[config.mk]
export PLATFORM = ihp-sg13g2
export DESIGN_NAME = tt_um_logic_unit_pipe
export DESIGN_NICKNAME = d
export VERILOG_FILES = /design/src/rtl/tt_um_logic_unit_pipe.sv
export SDC_FILE = /design/constraint.sdc
export NUM_CORES = 1
export LEC_CHECK = 0
export ABC_AREA = 1
export BUFFER_PORTS_ARGS = -buffer_cell sg13g2_buf_2
export CAP_MARGIN = 25
export CORE_MARGIN = 20
export CORE_UTILIZATION = 30
export CTS_CLUSTER_SIZE = 8
export DETAILED_ROUTE_END_ITERATION = 6
export GPL_TIMING_DRIVEN = 0
export PLACE_DENSITY = 0.6
export SLEW_MARGIN = 20
export SYNTH_ARGS = -nofsm -noshare
export SYNTH_HDL_FRONTEND = slang
export SYNTH_SLANG_ARGS = --single-unit
[constraint.sdc]
create_clock -name clk -period 1.8 [get_ports clk]
set_input_delay 0.36 -clock clk [delete_from_list [all_inputs] [get_ports clk]]
set_output_delay 0.36 -clock clk [all_outputs]
set_load 0.005 [all_outputs]
[src/rtl/tt_um_logic_unit_pipe.sv]
// Two-stage pipelined bitwise gate unit with a chaining accumulator.
// Results leave through a valid/ready stream with zero/ones/parity flags.
module tt_um_logic_unit_pipe #(
  parameter int WIDTH = 8
) (
  input  logic             clk,
  input  logic             rst_n,
  input  logic             in_valid,
  output logic             in_ready,
  input  logic [WIDTH-1:0] in_a,
  input  logic [WIDTH-1:0] in_b,
  input  logic [2:0]       in_op,
  input  logic             in_acc,
  input  logic             acc_clr,
  output logic             out_valid,
  input  logic             out_ready,
  output logic [WIDTH-1:0] out_y,
  output logic             out_zero,
  output logic             out_ones,
  output logic             out_parity,
  output logic [15:0]      out_count
);

  // Handshake: a beat transfers on any rising edge where valid & ready are
  // both high; valid never waits on ready, and a held beat stays stable.
  typedef enum logic [2:0] {
    OP_AND  = 3'd0,
    OP_OR   = 3'd1,
    OP_NOTA = 3'd2,
    OP_NOTB = 3'd3,
    OP_NAND = 3'd4,
    OP_NOR  = 3'd5,
    OP_XOR  = 3'd6,
    OP_XNOR = 3'd7
  } op_e;

  logic [WIDTH-1:0] acc;
  logic [WIDTH-1:0] bop;
  logic [WIDTH-1:0] y;
  logic [WIDTH-1:0] s1_y;
  logic             s1_valid;
  logic             in_fire;
  logic             out_fire;
  logic             s2_free;

  assign s2_free  = ~out_valid | out_ready;
  assign in_ready = ~s1_valid | s2_free;
  assign in_fire  = in_valid & in_ready;
  assign out_fire = out_valid & out_ready;
  assign bop      = in_acc ? acc : in_b;

  always_comb begin
    y = '0;
    unique case (op_e'(in_op))
      OP_AND:  y = in_a & bop;
      OP_OR:   y = in_a | bop;
      OP_NOTA: y = ~in_a;
      OP_NOTB: y = ~bop;
      OP_NAND: y = ~(in_a & bop);
      OP_NOR:  y = ~(in_a | bop);
      OP_XOR:  y = in_a ^ bop;
      OP_XNOR: y = ~(in_a ^ bop);
      default: y = '0;
    endcase
  end

  // Clear wins over the load of the coinciding beat's result.
  always_ff @(posedge clk or negedge rst_n) begin
    if (!rst_n) begin
      acc <= '0;
    end else if (acc_clr) begin
      acc <= '0;
    end else if (in_fire) begin
      acc <= y;
    end
  end

  always_ff @(posedge clk or negedge rst_n) begin
    if (!rst_n) begin
      s1_valid <= 1'b0;
      s1_y     <= '0;
    end else if (in_fire) begin
      s1_valid <= 1'b1;
      s1_y     <= y;
    end else if (s2_free) begin
      s1_valid <= 1'b0;
    end
  end

  // S2 only moves when the consumer side is free, so a stall freezes it.
  always_ff @(posedge clk or negedge rst_n) begin
    if (!rst_n) begin
      out_valid  <= 1'b0;
      out_y      <= '0;
      out_zero   <= 1'b0;
      out_ones   <= 1'b0;
      out_parity <= 1'b0;
    end else if (s2_free) begin
      out_valid <= s1_valid;
      if (s1_valid) begin
        out_y      <= s1_y;
        out_zero   <= (s1_y == '0);
        out_ones   <= (s1_y == '1);
        out_parity <= ^s1_y;
      end
    end
  end

  always_ff @(posedge clk or negedge rst_n) begin
    if (!rst_n) begin
      out_count <= '0;
    end else if (out_fire) begin
      out_count <= out_count + 16'd1;
    end
  end

endmodule

==> results of run 1 <==
[what timing repair did]
item	CTS	global route
endpoints found under the hold margin	0	0
endpoints found under the setup margin	0	3
gates resized for setup	0	0
setup buffers	0	2
[where the power goes]
part           switching (mW)  internal, mW  total, mW
Clock                   0.211         0.189      0.400
Sequential             0.0873          1.59       1.68
Combinational           0.249         0.210      0.459
[layer usage]
layer	track usage	up-vias	wire (um)
Metal4	0	0	265
Metal5	0	-	0
Metal1	-	1234	-
Metal2	0.1071	949	4348
Metal3	0.08609	45	4514
[path summary, 6_finish.rpt]
kind	from	to	slack, ns	cells after the start
max in group asynchronous	rst_n	out_count[10]	0.94	4
hold / removal	out_y[5]	out_y[5]	0.29	2
setup / recovery	out_valid	out_count[14]	0.16	9
setup reg to reg	out_valid	out_count[14]	0.16	9
min in group asynchronous	rst_n	out_y[2]	0.60	3
hold reg to reg	out_y[5]	out_y[5]	0.29	2
[registers in the layout, indices dropped and copies added, names as in the netlist]
name and flops:
out_y 8, acc 8, out_count 16, out_zero 1, s1_y 8, out_parity 1, s1_valid 1, out_valid 1
out_ones 1
[layout make-up]
| type | count | share of cell area |
|---|---|---|
| sequential | 45 | 0.4232 |
| clock buffer | 9 | 0.02508 |
| multi-input combinational | 214 | 0.3769 |
| buffer | 4 | 0.005573 |
| clock inverter | 3 | 0.003135 |
| inverter | 55 | 0.05747 |
| timing repair buffer | 65 | 0.1087 |
[layout by cell type, fill, tap and decap left out, types with 9 or more instances in the layout]
master	netlist	routed
nand2_1	71	71
inv_1	55	58
buf_2	0	52
dfrbpq_1	45	45
a21oi_1	36	36
o21ai_1	26	26
buf_1	4	17
nor2b_1	12	12
nor2_1	11	11
xnor2_1	10	10
a22oi_1	9	9
buf_4	0	9
[cells by family after synthesis]
family,count (synthesis),share of synthesized area
AND/OR/NAND/NOR,121,0.2175
AO/OA/AOI/OAI,78,0.1690
buffers and inverters,59,0.07305
flip-flops,45,0.4904
XOR/XNOR,13,0.04197
multiplexers,2,0.008072
[stage by stage]
stage | setup slack (ns) | setup TNS (ns) | hold WS, ns | total power [mW] | utilization
after global placement | -0.05231 | -0.1162 | 0.2740 | 2.140 | 0.3471
after detailed placement | -0.09078 | -0.2372 | 0.2842 | 2.162 | 0.3532
final | 0.1634 | 0 | 0.2913 | 2.537 | 0.3646
after CTS | 0.09441 | 0 | 0.2923 | 2.569 | 0.3635
after floorplan | 0.2055 | 0 | 0.2679 | 1.936 | -
after global routing | 0.05585 | 0 | 0.2893 | 2.677 | 0.3646
[critical path: stages, from the launching register on]
cell and delay [ns]:
dfrbpq_1 0.22, nand2_2 0.08, nor2_2 0.12, nand4_1 0.22
nor3_2 0.20, nand4_1 0.15, buf_2 0.11, nor3_2 0.15
nand3_1 0.15, xnor2_1 0.12
==> run summary, run 1 <==
Status -> finished clean
Clock sink total -> 45
Grt ovf -> 0
Max clock buf depth -> 2
Area growth, synth to finish -> 15.86%
Synthesized instance count -> 318
CP startpoint kind -> flip-flop
Via count -> 2228
DRC Markers -> 0
Final Hold Fails -> 0
Non-filler cells, final -> 395
Synth Flop Type -> dfrbpq_1
Max-fanout violation count -> 0
Yosys cell types -> 22
Top cell type by total area after synthesis -> dfrbpq_1
Top cells by count, synth -> nand2_1, inv_1, dfrbpq_1
Max Freq -> 611.0 MHz
Placed Instance Area -> 0.005046 sq mm
Pin count of the biggest net entering global routing -> 9
Initial drt markers -> 85
Worst Path Required -> 1.91 ns
H-Tree Depth -> 3
DP HPWL -> 7.229 mm
Syn avg cell area -> 14.14 sq um
Tap Cells -> 0
Fillcell total -> 937
Hold-fix buffers, CTS -> 0
Ant. Diodes -> 0
GRT Overall Usage -> 0.04777
RSZ-0062 raised after global routing -> false
Sequential fraction of the synthesis area -> 0.4904
Initial Utilization -> 0.3147
Antenna violations before repair -> 0
Antenna Violating Nets Remaining -> 0
Synth top area share -> 0.4904
Wirelength per Cell -> 23.11 um
TritonCTS buffer count -> 9
Final #Nets -> 419
TritonCTS clock tree -> done
Nature of the critical path endpoint -> flip-flop
Clock root buffer -> buf_4
Setup Skew -> 0.002747 ns
Vias in the first global route -> 2263
Area contributors post-synth -> dfrbpq_1, nand2_1, a21oi_1, inv_1, o21ai_1
Layout cell share with drive strength beyond 1 -> 0.1671
Design area -> 0.005209 sq mm
Pwr dens -> 487.1 mW/mm^2
Register area -> 0.002205 sq mm
Worst Path Arrival -> 1.75 ns
Horiz. Die Dim -> 162.4 um
Post-Syn Area -> 0.004496 sq mm
Count leader, synth -> nand2_1
Clock-pin slew on the worst setup and hold paths -> 0.04 ns
Die ar. -> 0.02638 sq mm
Period Utilization, post-route -> 0.9092
#FFs+latches synth -> 45
Die H -> 162.4 um
Port bufs -> 51
Multi-input logic area -> 0.001963 sq mm
Worst-margin pin slew -> 0.6222 ns
Final min period -> 1.637 ns
Type of the worst min-delay path -> reg2reg
Net count after synthesis -> 343
GP Congestion -> 0.5211
Worst-path fanout max -> 5
Router iterations before antenna repair -> 4
FP Rows -> 31
Wirelength, routed -> 9.127 mm
Max cap viols -> 0
Post-Place Cells -> 381
Fin. max-slew vios -> 0
Rel. slew slack -> 0.7519
CP Class -> reg2reg
Worst ir drop on vdd -> 3793 uV
IO Count -> 54
Leakage Power -> 586.1 nW
Vias per std cell -> 5.641
Warnings, synthesis -> 1
# setup viols final -> 0
Core area -> 0.01429 sq mm
Clock Latency Late Sink -> 0.23 ns
Global-route wire length before repair -> 14.13 mm
No activity file was read; power rests on OpenSTA's default activity.
==> inputs of run 2 (changes only) <==
- CORE_MARGIN: 20 -> not set
==> run 2 against run 1 <==
Effect of this change: global-route usage grew 0.37 points; critical endpoint unchanged; non-clock buffer count is the same; worst hold slack is essentially flat; via count grew 1.1%; combinational power is essentially flat; power grew 0.41%; largest cell class unchanged; critical path type unchanged; clock skew grew 0.00081 ns; final cell count is the same; register-to-register slack gained 0.05 ns; sequential power is essentially flat; utilization shrank 1.1 points; worst setup slack gained 0.053 ns.
==> run summary, run 2 (synthesized netlist as in run 1, its figures left out) <==
Max cap viols -> 0
Die ar. -> 0.02478 sq mm
Wirelength, routed -> 9.172 mm
DP HPWL -> 7.111 mm
Clock Latency Late Sink -> 0.23 ns
Status -> finished clean
PnR Total Power -> 2.548 mW
Fillcell total -> 987
TritonCTS buffer count -> 9
Pwr dens -> 489.1 mW/mm^2
Post-Place Cells -> 380
Initial Utilization -> 0.3049
IO Count -> 54
Ant. Diodes -> 0
FP Rows -> 32
Worst-path fanout max -> 5
Worst Path Arrival -> 1.70 ns
Max clock buf depth -> 2
Rel. slew slack -> 0.7654
Initial drt markers -> 146
Fin. max-slew vios -> 0
Tap Cells -> 0
Worst path top cell family by delay -> simple AND/OR/NAND/NOR gates
Vias in the first global route -> 2293
Nature of the critical path endpoint -> flip-flop
DRC Markers -> 0
Pin count of the biggest net entering global routing -> 9
Largest register FFs -> 16
TNS Setup -> 0 ns
Worst-margin pin slew -> 0.5882 ns
CP startpoint kind -> flip-flop
Max Freq -> 631.3 MHz
GP Congestion -> 0.4876
Design area -> 0.005209 sq mm
Hold_ws -> 0.2916 ns
Critical path's slowest cell -> dfrbpq_1
Top reg by flops -> out_count
Wirelength per Cell -> 23.22 um
GRT Overall Usage -> 0.05150
Metal3 WL -> 4.452 mm
Vias per std cell -> 5.704
Clock-pin slew on the worst setup and hold paths -> 0.04 ns
Setup Skew -> 0.003559 ns
Layout cell share with drive strength beyond 1 -> 0.1671
Final #Nets -> 419
Clock root buffer -> buf_4
Horiz. Die Dim -> 157.4 um
Type of the worst min-delay path -> reg2reg
CP peak stage delay -> 0.22 ns
Router iterations before antenna repair -> 4
Die H -> 157.4 um
Antenna violations before repair -> 0
RSZ-0062 raised after global routing -> false
Global-route wire length before repair -> 14.23 mm
TritonCTS clock tree -> done
Via count -> 2253
Worst ir drop on vdd -> 5172 uV
Period Utilization, post-route -> 0.8800
Final Hold Fails -> 0
Most common cell after layout, fill and taps aside -> nand2_1
Port bufs -> 51
CP cell instances -> nand2_2, nor2_2, nand4_1, buf_2, nor3_2, nand4_1, nor3_2, nand3_1, xnor2_1
Final min period -> 1.584 ns
Routed length on Metal4 -> 321 um
Non-filler cells, final -> 395
Max-fanout violation count -> 0
Core area -> 0.01475 sq mm
Worst Path Required -> 1.92 ns
Area growth, synth to finish -> 15.86%
DRT Metal2 WL -> 4.397 mm
Antenna Violating Nets Remaining -> 0
CP Class -> reg2reg
# setup viols final -> 0
Placed Instance Area -> 0.005039 sq mm
Clock sink total -> 45
H-Tree Depth -> 3
Leakage Power -> 611.4 nW
Most frequent cells in the layout -> nand2_1, inv_1, buf_2
CP bufs+invs -> 1
Grt ovf -> 0
-- run 2: cell type report --
class                      instances  area, sq um  share of cell area
buffer                             4        29.03            0.005573
clock buffer                       9        130.6             0.02508
clock inverter                     3        16.33            0.003135
inverter                          55        299.4             0.05747
multi-input combinational        214         1963              0.3769
sequential                        45         2205              0.4232
timing repair buffer              65        566.1              0.1087
-- run 2: final timing paths --
| path | from | to | slack [ns] | cells past startpoint |
|---|---|---|---|---|
| min in group asynchronous | rst_n | s1_y[3] | 0.43 | 2 |
| min | out_count[10] | out_count[10] | 0.29 | 1 |
| min reg2reg | out_count[10] | out_count[10] | 0.29 | 1 |
| max in group asynchronous | rst_n | out_y[5] | 1.01 | 3 |
| max reg2reg | out_valid | out_count[14] | 0.22 | 9 |
| max | out_valid | out_count[14] | 0.22 | 9 |
-- run 2: through the flow --
step             util  setup slack (ns)
3_3_place_gp   0.3362          -0.05082
4_1_cts        0.3516           0.09223
5_1_grt        0.3532           0.03981
6_report       0.3532            0.2159
2_1_floorplan       -            0.2055
3_5_place_dp   0.3417          -0.09095
-- run 2: per-layer routing --
| metal | global-route usage | share of wire | vias up |
|---|---|---|---|
| Metal3 | 0.08783 | 0.49 | 63 |
| Metal1 | - | - | 1225 |
| Metal2 | 0.1217 | 0.48 | 965 |
| Metal5 | 0 | 0 | - |
| Metal4 | 0 | 0.035 | 0 |
-- run 2: power breakdown --
part,switching (mW),internal (mW)
sequential,0.0900,1.59
combinational,0.246,0.211
clock,0.221,0.189
total,0.557,1.99
-- run 2: repair_timing --
action / in CTS / in global routing
gates resized for setup: 0 / 0
endpoints found under the setup margin: 0 / 3
setup buffers: 0 / 3
hold buffers: 0 / 0
